$ cat config.mk
export PLATFORM = ihp-sg13g2
export DESIGN_NAME = hamming_ser_rx
export DESIGN_NICKNAME = d
export VERILOG_FILES = /design/src/rtl/hamming_ser_rx.sv
export SDC_FILE = /design/constraint.sdc
export NUM_CORES = 1
export LEC_CHECK = 0
export BUFFER_PORTS_ARGS = -buffer_cell sg13g2_buf_2
export CORE_MARGIN = 22
export CORE_UTILIZATION = 60
export CTS_CLUSTER_SIZE = 4
export DETAILED_ROUTE_END_ITERATION = 8
export PLACE_DENSITY = 0.87
export SLEW_MARGIN = 20
export SYNTH_ARGS = -nofsm -noshare
export SYNTH_HDL_FRONTEND = slang
export SYNTH_SLANG_ARGS = --single-unit
$ cat constraint.sdc
create_clock -name clk -period 1.89 [get_ports clk]
set_input_delay 0.189 -clock clk [delete_from_list [all_inputs] [get_ports clk]]
set_output_delay 0.189 -clock clk [all_outputs]
set_load 0.005 [all_outputs]
$ cat src/rtl/hamming_ser_rx.sv
// Serial SEC-DED (12,7) Hamming receiver: assembles an LSB-first codeword,
// decodes and corrects it, and holds the result in a one-entry output buffer.
module hamming_ser_rx (
    input  logic       clk,
    input  logic       rst_n,
    input  logic       bit_in,
    input  logic       bit_valid,
    input  logic       sof,
    output logic [6:0] q,
    output logic       q_valid,
    input  logic       q_ready,
    output logic       err_detected,
    output logic       err_corrected,
    output logic       err_fatal,
    output logic       frame_err,
    output logic       overflow,
    output logic [7:0] corr_cnt,
    output logic [7:0] fatal_cnt
);

    typedef enum logic [1:0] {IDLE, RECV, DECODE} state_t;

    state_t      state, state_nxt;
    logic [11:0] cw, cw_nxt;
    logic [3:0]  cnt, cnt_nxt;
    logic        abort;

    logic [3:0]  syn;
    logic        op;
    logic [11:0] cw_fix;
    logic [6:0]  dec_data;
    logic        dec_det, dec_corr, dec_fatal;

    logic        pend;
    logic [6:0]  pend_q;
    logic        pend_det, pend_corr, pend_fatal;
    logic        commit;

    always_ff @(posedge clk or negedge rst_n) begin
        if (!rst_n) begin
            state <= IDLE;
            cw    <= '0;
            cnt   <= '0;
        end else begin
            state <= state_nxt;
            cw    <= cw_nxt;
            cnt   <= cnt_nxt;
        end
    end

    always_comb begin
        state_nxt = state;
        cw_nxt    = cw;
        cnt_nxt   = cnt;
        abort     = 1'b0;
        case (state)
            IDLE: begin
                if (bit_valid && sof) begin
                    cw_nxt    = {11'b0, bit_in};
                    cnt_nxt   = 4'd1;
                    state_nxt = RECV;
                end
            end
            RECV: begin
                if (bit_valid && sof) begin
                    abort   = 1'b1;
                    cw_nxt  = {11'b0, bit_in};
                    cnt_nxt = 4'd1;
                end else if (bit_valid) begin
                    cw_nxt[cnt] = bit_in;
                    if (cnt == 4'd11) begin
                        cnt_nxt   = '0;
                        state_nxt = DECODE;
                    end else begin
                        cnt_nxt = cnt + 4'd1;
                    end
                end
            end
            DECODE:  state_nxt = IDLE;
            default: state_nxt = IDLE;
        endcase
    end

    // Syndrome is the XOR of the positions of all set bits; s=0 with op=1 hits cw[0].
    always_comb begin
        syn = '0;
        for (int unsigned i = 1; i < 12; i++) begin
            if (cw[i]) syn = syn ^ i[3:0];
        end
        op        = ^cw;
        cw_fix    = cw;
        dec_det   = 1'b0;
        dec_corr  = 1'b0;
        dec_fatal = 1'b0;
        if (op && syn <= 4'd11) begin
            cw_fix[syn] = ~cw[syn];
            dec_det     = 1'b1;
            dec_corr    = 1'b1;
        end else if (op || syn != 4'd0) begin
            dec_det   = 1'b1;
            dec_fatal = 1'b1;
        end
        dec_data = {cw_fix[11], cw_fix[10], cw_fix[9], cw_fix[7],
                    cw_fix[6], cw_fix[5], cw_fix[3]};
    end

    // Decode result is registered at the end of DECODE, then committed a cycle later.
    always_ff @(posedge clk or negedge rst_n) begin
        if (!rst_n) begin
            pend       <= 1'b0;
            pend_q     <= '0;
            pend_det   <= 1'b0;
            pend_corr  <= 1'b0;
            pend_fatal <= 1'b0;
        end else begin
            pend <= (state == DECODE);
            if (state == DECODE) begin
                pend_q     <= dec_data;
                pend_det   <= dec_det;
                pend_corr  <= dec_corr;
                pend_fatal <= dec_fatal;
            end
        end
    end

    assign commit = pend && (!q_valid || q_ready);

    always_ff @(posedge clk or negedge rst_n) begin
        if (!rst_n) begin
            q             <= '0;
            q_valid       <= 1'b0;
            err_detected  <= 1'b0;
            err_corrected <= 1'b0;
            err_fatal     <= 1'b0;
            frame_err     <= 1'b0;
            overflow      <= 1'b0;
            corr_cnt      <= '0;
            fatal_cnt     <= '0;
        end else begin
            frame_err <= abort;
            overflow  <= pend && q_valid && !q_ready;
            if (commit) begin
                q             <= pend_q;
                q_valid       <= 1'b1;
                err_detected  <= pend_det;
                err_corrected <= pend_corr;
                err_fatal     <= pend_fatal;
                if (pend_corr && corr_cnt != 8'hFF)   corr_cnt  <= corr_cnt + 8'd1;
                if (pend_fatal && fatal_cnt != 8'hFF) fatal_cnt <= fatal_cnt + 8'd1;
            end else if (q_valid && q_ready) begin
                q_valid <= 1'b0;
            end
        end
    end

endmodule
==> results.ini, run 1 <==
[sta]
whs_ps = 55.0
min_period_over_period = 0.780
fmax_ghz = 0.678
worst_slew_pin_slew_ps = 311
fin_setup_tns_ps = 0
slew_headroom = 0.876
setup_ws_ps = 416
drv_fanout = 1
finClkSkew_ps = 2.61
hold_viol = 0
slew_viol_final = 0
final-setup-viol-count = 0
min_period_ps = 1470
rsz0062_at_grt = false

[finish]
antenna_cells = 0
synthToLayoutAreaGrowth_pct = 15.0
drive_gt1_frac = 0.152
final_core_util = 0.708
finalNetCount = 350
finalInstanceArea_um2 = 5950
fin_cells = 348
fillCellCount = 379

[drt]
drc_errors = 0
drtIter0Drc = 90
vias_per_cell = 6.40
drtPass1Iterations = 4
wl_um = 8590
antenna_left = 0
num_vias = 2227
wl_per_cell_um = 24.7

[yosys]
ys_seq_area_frac = 0.549
synthCells = 283
yosys_most_used_dff = dfrbpq_1
synth_common_cells = dfrbpq_1, o21ai_1, xnor2_1
syn_nets = 289
ys_seq_elements = 58
netlist_area_um2 = 5180
yosys.area.top_type = dfrbpq_1
ys_warn_count = 1
yosysTopAreaCellShare = 0.549
synthDistinctLibCells = 24
synth_area_leaders = dfrbpq_1, xnor2_1, o21ai_1
post-synth-top-count-cell = dfrbpq_1
postSynthAreaPerCell_um2 = 18.3

[floorplanning]
dieWidth_um = 137
row_count = 24
core_area_um2 = 8400
die_h_um = 137
die_area_um2 = 18700
nWellTaps = 0
io_pins = 35
start_util = 0.616

[grt]
grt_pass1_wl_um = 14100
grt_max_degree = 17
globalRouteOverflowTotal = 0
grt_pass1_vias = 2233
grt_usage = 0.0662
antenna_found_initial = 0

[setup_path]
ff2ff_setup_slack_ps = 420
path_class = flop to flop
worstReg2RegStart = cw[7]$_DFFE_PN0P_
crit_required_ps = 2100
crit_arrival_ps = 1690
start_kind = flop
endpoint_kind = flop
cp_max_fo = 5
r2r-end = pend_q[0]$_DFFE_PN0P_
reg2reg_depth = 6

[run]
cap_violations = 0

[clock_tree]
postCtsSetupRepairBufs = 0
post_cts_resize_count = 0
cts_tree = built
clk_latency_ps = 330
htree_levels = 4
clockBufferDepth = 2
holdBufCountCts = 0
clkSinkCount = 58
clk_pin_slew_worst_paths_ps = 30
cts_made_buffers = 17
cts_root_buffer = buf_4

[place]
place_area_um2 = 5530
port_buffers = 34
dp_hpwl_um = 6450
gp_congestion = 0.500
preCtsSetupSlack_ps = 455
place_inst = 325

[min_path]
holdPathStages = 3
hold_class = input pin to flop
min_from = sof
min_to = frame_err$_DFF_PN0_

[run_status]
status = finished with violations
violations = max-fanout violations

[power_and_ir_drop]
irDropWorstVdd_mv = 17.2
p_per_area_nw_per_um2 = 663
p_total_mw = 3.95
p_leak_nw = 193

==> sequential cells by signal, summed over array words and instances (netlist names) <==
signal,cells
cw,12
corr_cnt,8
fatal_cnt,8
pend_q,7
q,7
cnt,4
state,2
err_corrected,1
err_detected,1
err_fatal,1
frame_err,1
overflow,1
pend,1
pend_corr,1
pend_det,1
pend_fatal,1
q_valid,1
==> worst max-delay path, stage by stage, from the launching register on <==
cell	delay [ps]
dfrbpq_1	260
xor2_1	200
xnor2_1	260
xnor2_1	220
or4_1	240
o21ai_1	110
o21ai_1	70
==> logic make-up (layout without fill, tap and decap cells) <==
logic type                count (synthesis)  after routing  synth area share
AOI/OAI and AO/OA                        57             57             0.104
buffers and inverters                    12             77            0.0193
DFF                                      58             58             0.549
muxes                                    12             12            0.0420
and+or+nand+nor                         101            101             0.165
xor gates and xnor gates                 43             43             0.121
==> cell type report <==
type / instances / area (um2) / area share
timing repair buffer: 51 / 432 / 0.0725
inverter: 3 / 18.1 / 0.00305
clock buffer: 17 / 392 / 0.0658
multi-input combinational: 213 / 2240 / 0.376
sequential: 58 / 2840 / 0.477
clock inverter: 6 / 32.7 / 0.00549
==> layout by cell type (no fill, tap or decap), types with 12 or more instances in the layout <==
cell type,count
dfrbpq_1,58
o21ai_1,36
buf_2,34
xnor2_1,33
nand2_1,28
nand3_1,17
buf_1,17
a21oi_1,16
buf_8,16
nor3_1,14
nor2b_1,14
nor2_1,13
mux2_1,12
==> report_power, final <==
part / total [mW] / internal [mW] / switching [mW]
combinational: 1.02 / 0.386 / 0.629
clock: 1.00 / 0.646 / 0.355
sequential: 1.93 / 1.84 / 0.0944
total: 3.95 / 2.87 / 1.08
==> metal layers <==
layer   up-vias  GRT usage  share of wire  routed length [um]
Metal5        -          0              0                   0
Metal1     1147          -              -                   -
Metal3       61     0.0919           0.40                3410
Metal4        0   0.000982          0.027                 230
Metal2     1019      0.184           0.58                4950
==> worst max-delay path by stage <==
stage,start,to,slack (ps),depth (start not counted)
after global routing,cw[7]$_DFFE_PN0P_,pend_q[0]$_DFFE_PN0P_,300,6
final,cw[7]$_DFFE_PN0P_,pend_q[0]$_DFFE_PN0P_,420,6
after floorplan,cw[7]$_DFFE_PN0P_,pend_q[0]$_DFFE_PN0P_,620,6
after detailed placement,cw[7]$_DFFE_PN0P_,pend_q[0]$_DFFE_PN0P_,460,6
after CTS,cw[7]$_DFFE_PN0P_,pend_q[0]$_DFFE_PN0P_,420,6
after global placement,cw[7]$_DFFE_PN0P_,pend_q[0]$_DFFE_PN0P_,530,6
Power figures use the tool's default switching activity.
==> run 2: changes to the inputs <==
- ABC_AREA: unset -> 1
- CORE_UTILIZATION: 60 -> 58
- PLACE_DENSITY: 0.87 -> 0.84
- clock period: 1.89 -> 1.4 ns (I/O delays scaled with it)
==> results.ini, run 2 <==
[run]
cap_violations = 0  ; unchanged

[yosys]
netlist_area_um2 = 5410  ; was 5180 um2
ys_warn_count = 1  ; unchanged
postSynthAreaPerCell_um2 = 14.9  ; was 18.3 um2
synthDistinctLibCells = 21  ; was 24
synth_area_leaders = dfrbpq_1, nand2_1, nor2_1  ; was dfrbpq_1, xnor2_1, o21ai_1
yosys.area.top_type = dfrbpq_1  ; unchanged
yosysTopAreaCellShare = 0.526  ; was 0.549
syn_nets = 370  ; was 289
post-synth-top-count-cell = nand2_1  ; was dfrbpq_1
ys_seq_area_frac = 0.526  ; was 0.549
synthCells = 364  ; was 283
ys_seq_elements = 58  ; unchanged
synth_common_cells = nand2_1, dfrbpq_1, inv_1  ; was dfrbpq_1, o21ai_1, xnor2_1
yosys_most_used_dff = dfrbpq_1  ; unchanged

[setup_path]
crit_required_ps = 1610  ; was 2100 ps
path_class = flop to flop  ; unchanged
endpoint_kind = flop  ; unchanged
crit_arrival_ps = 1780  ; was 1690 ps
start_kind = flop  ; unchanged
cp_max_fo = 7  ; was 5

[finish]
synthToLayoutAreaGrowth_pct = 20.5  ; was 15.0%
fillCellCount = 412  ; was 379
finalNetCount = 463  ; was 350
largestRegisters = cw x12, corr_cnt x8, fatal_cnt x8  ; unchanged
regMostFlops = cw  ; unchanged
largest_reg_flops = 12  ; unchanged
drive_gt1_frac = 0.182  ; was 0.152
antenna_cells = 0  ; unchanged
final_cell_mix = nand2_1, inv_1, dfrbpq_1, nor2_1, buf_2  ; was dfrbpq_1, o21ai_1, buf_2, xnor2_1, nand2_1
final_common_cell = nand2_1  ; was dfrbpq_1
final_core_util = 0.718  ; was 0.708

[sta]
final-setup-viol-count = 7  ; was 0
hold_viol = 0  ; unchanged
drv_fanout = 1  ; unchanged
slew_headroom = 0.911  ; was 0.876
setup_ws_ps = -170  ; was 416 ps
rsz0062_at_grt = true  ; was false
worst_slew_pin_slew_ps = 222  ; was 311 ps
fmax_ghz = 0.637  ; was 0.678 GHz
finClkSkew_ps = 4.41  ; was 2.61 ps
min_period_ps = 1570  ; was 1470 ps
slew_viol_final = 0  ; unchanged
min_period_over_period = 1.12  ; was 0.780
fin_setup_tns_ps = -1150  ; was 0 ps

[clock_tree]
cts_made_buffers = 17  ; unchanged
clockBufferDepth = 2  ; unchanged
clk_pin_slew_worst_paths_ps = 30  ; about the same
cts_tree = built  ; unchanged
cts_root_buffer = buf_4  ; unchanged
htree_levels = 4  ; unchanged
clk_latency_ps = 330  ; about the same
clkSinkCount = 58  ; unchanged

[drt]
vias_per_cell = 5.79  ; was 6.40
antenna_left = 0  ; unchanged
num_vias = 2670  ; was 2227
wl_per_cell_um = 21.9  ; was 24.7 um
wl_um = 10100  ; was 8590 um
drc_errors = 0  ; unchanged
drtPass1Iterations = 4  ; unchanged
metal2_length_um = 5730  ; was 4950 um
drtIter0Drc = 205  ; was 90
wl_metal3_um = 3750  ; was 3410 um
routed-wl-metal4_um = 626  ; was 230 um

[place]
dp_hpwl_um = 7050  ; was 6450 um
gp_congestion = 0.484  ; was 0.500
port_buffers = 34  ; unchanged

[floorplanning]
start_util = 0.596  ; was 0.616
io_pins = 35  ; unchanged
core_area_um2 = 9070  ; was 8400 um2
row_count = 25  ; was 24
dieWidth_um = 141  ; was 137 um
die_h_um = 141  ; was 137 um
die_area_um2 = 19800  ; was 18700 um2
nWellTaps = 0  ; unchanged

[min_path]
hold_class = input pin to flop  ; unchanged

[grt]
grt_usage = 0.0706  ; was 0.0662
grt_max_degree = 17  ; unchanged
grt_pass1_wl_um = 15600  ; was 14100 um
grt_pass1_vias = 2491  ; was 2233
antenna_found_initial = 0  ; unchanged
globalRouteOverflowTotal = 0  ; unchanged

[power_and_ir_drop]
irDropWorstVdd_mv = 16.6  ; was 17.2 mV
p_per_area_nw_per_um2 = 855  ; was 663 nW/um2
p_leak_nw = 201  ; was 193 nW

[run_status]
violations = max-fanout violations, negative setup slack  ; was max-fanout violations
status = finished with violations  ; unchanged

==> run 2: cell families after synthesis <==
group                  Yosys count  synth area share
AO/OA/AOI/OAI                   55            0.0943
AND/OR/NAND/NOR                163             0.235
XOR/XNOR                        21            0.0564
flip-flops                      58             0.526
buffers and inverters           59            0.0621
multiplexers                     8            0.0268
==> run 2: metrics by stage <==
stage          total power, mW  cells  area, um2  setup WS, ps  hold WS (ps)
6_report                  5.57    461       6520          -170          17.7
2_1_floorplan             3.56    364       5410          64.0           237
3_3_place_gp              3.88    425       5910         -64.8           260
3_5_place_dp              3.92    425       5910          -138           261
4_1_cts                   5.45    457       6450         -93.6          4.78
5_1_grt                   5.83    461       6520          -287          5.33
==> run 2: what timing repair did <==
| action | CTS | global route |
|---|---|---|
| gates resized for setup | 12 | 12 |
| setup endpoints to repair | 7 | 12 |
| setup buffers | 9 | 4 |
| pin swaps | 4 | 5 |
| hold buffers | 0 | 0 |
==> run 2: final cells by class <==
| type | count | area (um2) | share of cell area |
|---|---|---|---|
| repair buffers | 79 | 662 | 0.102 |
| multi-input cells | 247 | 2280 | 0.350 |
| clock buffers | 17 | 392 | 0.0602 |
| clock inverters | 6 | 32.7 | 0.00501 |
| flip-flops and latches | 58 | 2850 | 0.437 |
| inverters | 54 | 299 | 0.0459 |
==> run 2: routing by layer <==
| layer | GRT usage | part of all wire |
|---|---|---|
| Metal2 | 0.202 | 0.57 |
| Metal3 | 0.0924 | 0.37 |
| Metal4 | 0.00215 | 0.062 |
| Metal5 | 0 | 0 |
==> run 2: path summary, 6_finish.rpt <==
check / from / end / slack (ps) / cells past startpoint
max: cw[3]$_DFFE_PN0P_ / pend_q[5]$_DFFE_PN0P_ / -170 / 17
min: sof / frame_err$_DFF_PN0_ / 20 / 3
max reg2reg: cw[3]$_DFFE_PN0P_ / pend_q[5]$_DFFE_PN0P_ / -170 / 17
min reg2reg: state[1]$_DFFE_PN0P_ / frame_err$_DFF_PN0_ / 270 / 1
max in group asynchronous: rst_n / q[2]$_DFFE_PN0P_ / 900 / 3
min in group asynchronous: rst_n / cw[11]$_DFFE_PN0P_ / 130 / 2
==> run 2: where the power goes <==
part	switching [mW]	internal, mW
clock network	0.482	0.871
logic	1.06	0.598
registers	0.101	2.45
==> run 2: critical path: stages, from the launching register on <==
cell	delay, ps
dfrbpq_2	210
inv_2	50
nand2_2	40
nand3_1	120
nand2_1	80
nand2_1	120
nand3_1	90
nand2_2	100
buf_2	100
nand3_1	40
nand2_1	70
nor2_1	80
nor2b_1	50
nor2_2	50
nand2_2	110
nand2_1	60
nand2_1	50
nand2_1	30
==> run 3: changes to the inputs <==
--- a/config.mk
+++ b/config.mk
@@ -6,5 +6,4 @@
 export NUM_CORES = 1
 export LEC_CHECK = 0
-export ABC_AREA = 1
 export BUFFER_PORTS_ARGS = -buffer_cell sg13g2_buf_2
 export CORE_MARGIN = 22
@@ -12,5 +11,5 @@
 export CTS_CLUSTER_SIZE = 4
 export DETAILED_ROUTE_END_ITERATION = 8
-export PLACE_DENSITY = 0.84
+export PLACE_DENSITY = 0.85
 export SLEW_MARGIN = 20
 export SYNTH_ARGS = -nofsm -noshare
==> constraint.sdc (replaced) <==
create_clock -name clk -period 1.4 [get_ports clk]
set_input_delay 0.42 -clock clk [delete_from_list [all_inputs] [get_ports clk]]
set_output_delay 0.42 -clock clk [all_outputs]
set_load 0.005 [all_outputs]
==> results.ini, run 3 (synthesis gave the netlist of run 1 again) <==
[clock_tree]
clockBufferDepth = 2  ; unchanged
cts_root_buffer = buf_4  ; unchanged
cts_tree = built  ; unchanged
clk_pin_slew_worst_paths_ps = 30  ; about the same
clkSinkCount = 58  ; unchanged
htree_levels = 4  ; unchanged
clk_latency_ps = 330  ; about the same
holdBufCountCts = 0  ; unchanged
cts_made_buffers = 17  ; unchanged

[finish]
fin_cells = 371  ; was 461
seqCellArea_um2 = 2840  ; was 2850 um2
drive_gt1_frac = 0.167  ; was 0.182
final_cell_mix = dfrbpq_1, buf_2, o21ai_1, xnor2_1, buf_1  ; was nand2_1, inv_1, dfrbpq_1, nor2_1, buf_2
regMostFlops = cw  ; unchanged
finalInstanceArea_um2 = 6150  ; was 6520 um2
fillCellCount = 374  ; was 412
largestRegisters = cw x12, corr_cnt x8, fatal_cnt x8  ; unchanged
final_common_cell = dfrbpq_1  ; was nand2_1
synthToLayoutAreaGrowth_pct = 18.7  ; was 20.5%
antenna_cells = 0  ; unchanged
largest_reg_flops = 12  ; unchanged
finalNetCount = 373  ; was 463
multi_input_area_um2 = 2240  ; was 2280 um2

[sta]
final-setup-viol-count = 0  ; was 7
min_period_over_period = 0.954  ; was 1.12
finClkSkew_ps = 2.31  ; was 4.41 ps
slew_viol_final = 0  ; unchanged
fmax_ghz = 0.749  ; was 0.637 GHz
fin_setup_tns_ps = 0  ; was -1150 ps
min_period_ps = 1340  ; was 1570 ps
hold_viol = 0  ; unchanged
drv_fanout = 1  ; unchanged
slew_headroom = 0.881  ; was 0.911
setup_ws_ps = 64.8  ; was -170 ps
worst_slew_pin_slew_ps = 299  ; was 222 ps

[power_and_ir_drop]
irDropWorstVdd_mv = 5.91  ; was 16.6 mV
p_per_area_nw_per_um2 = 891  ; was 855 nW/um2
p_total_mw = 5.48  ; was 5.57 mW
p_leak_nw = 191  ; was 201 nW

[setup_path]
worstSetupStartpoint = cw[9]$_DFFE_PN0P_  ; was cw[3]$_DFFE_PN0P_
worstReg2RegStart = cw[9]$_DFFE_PN0P_  ; was cw[3]$_DFFE_PN0P_
crit_path_frequent_cell = xnor2_1  ; was nand2_1
endpoint_kind = flop  ; unchanged
crit_arrival_ps = 1540  ; was 1780 ps
path_cells = xnor2_1 > xnor2_1 > nand3_1 > buf_1 > nor3_1 > xnor2_1 > o21ai_1  ; was inv_2 > nand2_2 > nand3_1 > nand2_1 > nand2_1 > nand3_1 > nand2_2 > buf_2 > nand3_1 > nand2_1 > nor2_1 > nor2b_1 > nor2_2 > nand2_2 > nand2_1 > nand2_1 > nand2_1
slowest_stage = dfrbpq_1  ; was dfrbpq_2
r2r-end = pend_q[2]$_DFFE_PN0P_  ; was pend_q[5]$_DFFE_PN0P_
cp_max_fo = 6  ; was 7
reg2reg_depth = 7  ; was 17
slowest_delay_ps = 260  ; was 210 ps
path_class = flop to flop  ; unchanged
start_kind = flop  ; unchanged
ff2ff_setup_slack_ps = 60  ; was -170 ps
critPathCapture = pend_q[2]$_DFFE_PN0P_  ; was pend_q[5]$_DFFE_PN0P_
crit_required_ps = 1610  ; about the same

[run_status]
status = finished with violations  ; unchanged
violations = max-fanout violations  ; was max-fanout violations, negative setup slack

[place]
preCtsSetupSlack_ps = 18.4  ; was -138 ps
dp_hpwl_um = 6420  ; was 7050 um
gp_congestion = 0.506  ; was 0.484
place_inst = 341  ; was 425
place_area_um2 = 5660  ; was 5910 um2
port_buffers = 34  ; unchanged

[grt]
grt_pass1_wl_um = 13400  ; was 15600 um
grt_pass1_vias = 2148  ; was 2491
grt_max_degree = 17  ; unchanged
globalRouteOverflowTotal = 0  ; unchanged
antenna_found_initial = 0  ; unchanged
grt_usage = 0.0629  ; was 0.0706

[drt]
wl_per_cell_um = 22.6  ; was 21.9 um
drc_errors = 0  ; unchanged
drtIter0Drc = 104  ; was 205
drtPass1Iterations = 4  ; unchanged
vias_per_cell = 6.02  ; was 5.79
num_vias = 2232  ; was 2670
wl_um = 8370  ; was 10100 um
antenna_left = 0  ; unchanged

[floorplanning]
die_area_um2 = 19200  ; was 19800 um2
dieWidth_um = 138  ; was 141 um
start_util = 0.607  ; was 0.596
row_count = 24  ; was 25
io_pins = 35  ; unchanged
nWellTaps = 0  ; unchanged
core_area_um2 = 8530  ; was 9070 um2
die_h_um = 138  ; was 141 um

[min_path]
hold_class = flop to flop  ; was input pin to flop

[run]
cap_violations = 0  ; unchanged

## run 3: worst min path at each step
stage | start | to | depth (start not counted)
3_5_place_dp | pend_q[1]$_DFFE_PN0P_ | pend_q[1]$_DFFE_PN0P_ | 2
6_report | pend_q[1]$_DFFE_PN0P_ | pend_q[1]$_DFFE_PN0P_ | 2
5_1_grt | bit_valid | state[1]$_DFFE_PN0P_ | 3
3_3_place_gp | pend_q[1]$_DFFE_PN0P_ | pend_q[1]$_DFFE_PN0P_ | 2
2_1_floorplan | state[1]$_DFFE_PN0P_ | state[0]$_DFFE_PN0P_ | 1
4_1_cts | bit_valid | state[1]$_DFFE_PN0P_ | 3
## run 3: cell type report
class                      count  share of cell area
multi-input combinational    213               0.365
inverter                       3             0.00295
sequential                    58               0.462
clock buffer                  17              0.0638
clock inverter                 6             0.00531
timing repair buffer          74               0.101
## run 3: report_power, final
| group | internal, mW | switching [mW] | total, mW |
|---|---|---|---|
| clock network | 0.871 | 0.461 | 1.33 |
| registers | 2.48 | 0.106 | 2.58 |
| logic | 0.646 | 0.914 | 1.56 |
| total | 4.00 | 1.48 | 5.48 |
## run 3: stage by stage
stage / hold WS (ps) / util
4_1_cts: 274 / 0.713
6_report: 282 / 0.720
3_5_place_dp: 276 / 0.663
2_1_floorplan: 262 / -
3_3_place_gp: 271 / 0.663
5_1_grt: 277 / 0.720
## run 3: per-layer routing
layer / routed length, um / share of wire / track usage / vias to the layer above
Metal1: - / - / - / 1192
Metal2: 4730 / 0.57 / 0.165 / 987
Metal3: 3390 / 0.40 / 0.0955 / 53
Metal4: 252 / 0.030 / 0 / 0
Metal5: 0 / 0 / 0 / -
## run 3: what timing repair did
action	4_1_cts	5_1_grt
setup endpoints to repair	0	7
gates resized for setup	0	1
setup buffers	0	7
## run 3: critical path: cells and delay by family, from the launching register on
kind	cells	cell delay, ps
XOR/XNOR	3	490
AND/OR/NAND/NOR	2	280
flip-flops	1	260
buffers and inverters	1	120
AO/OA/AOI/OAI	1	70
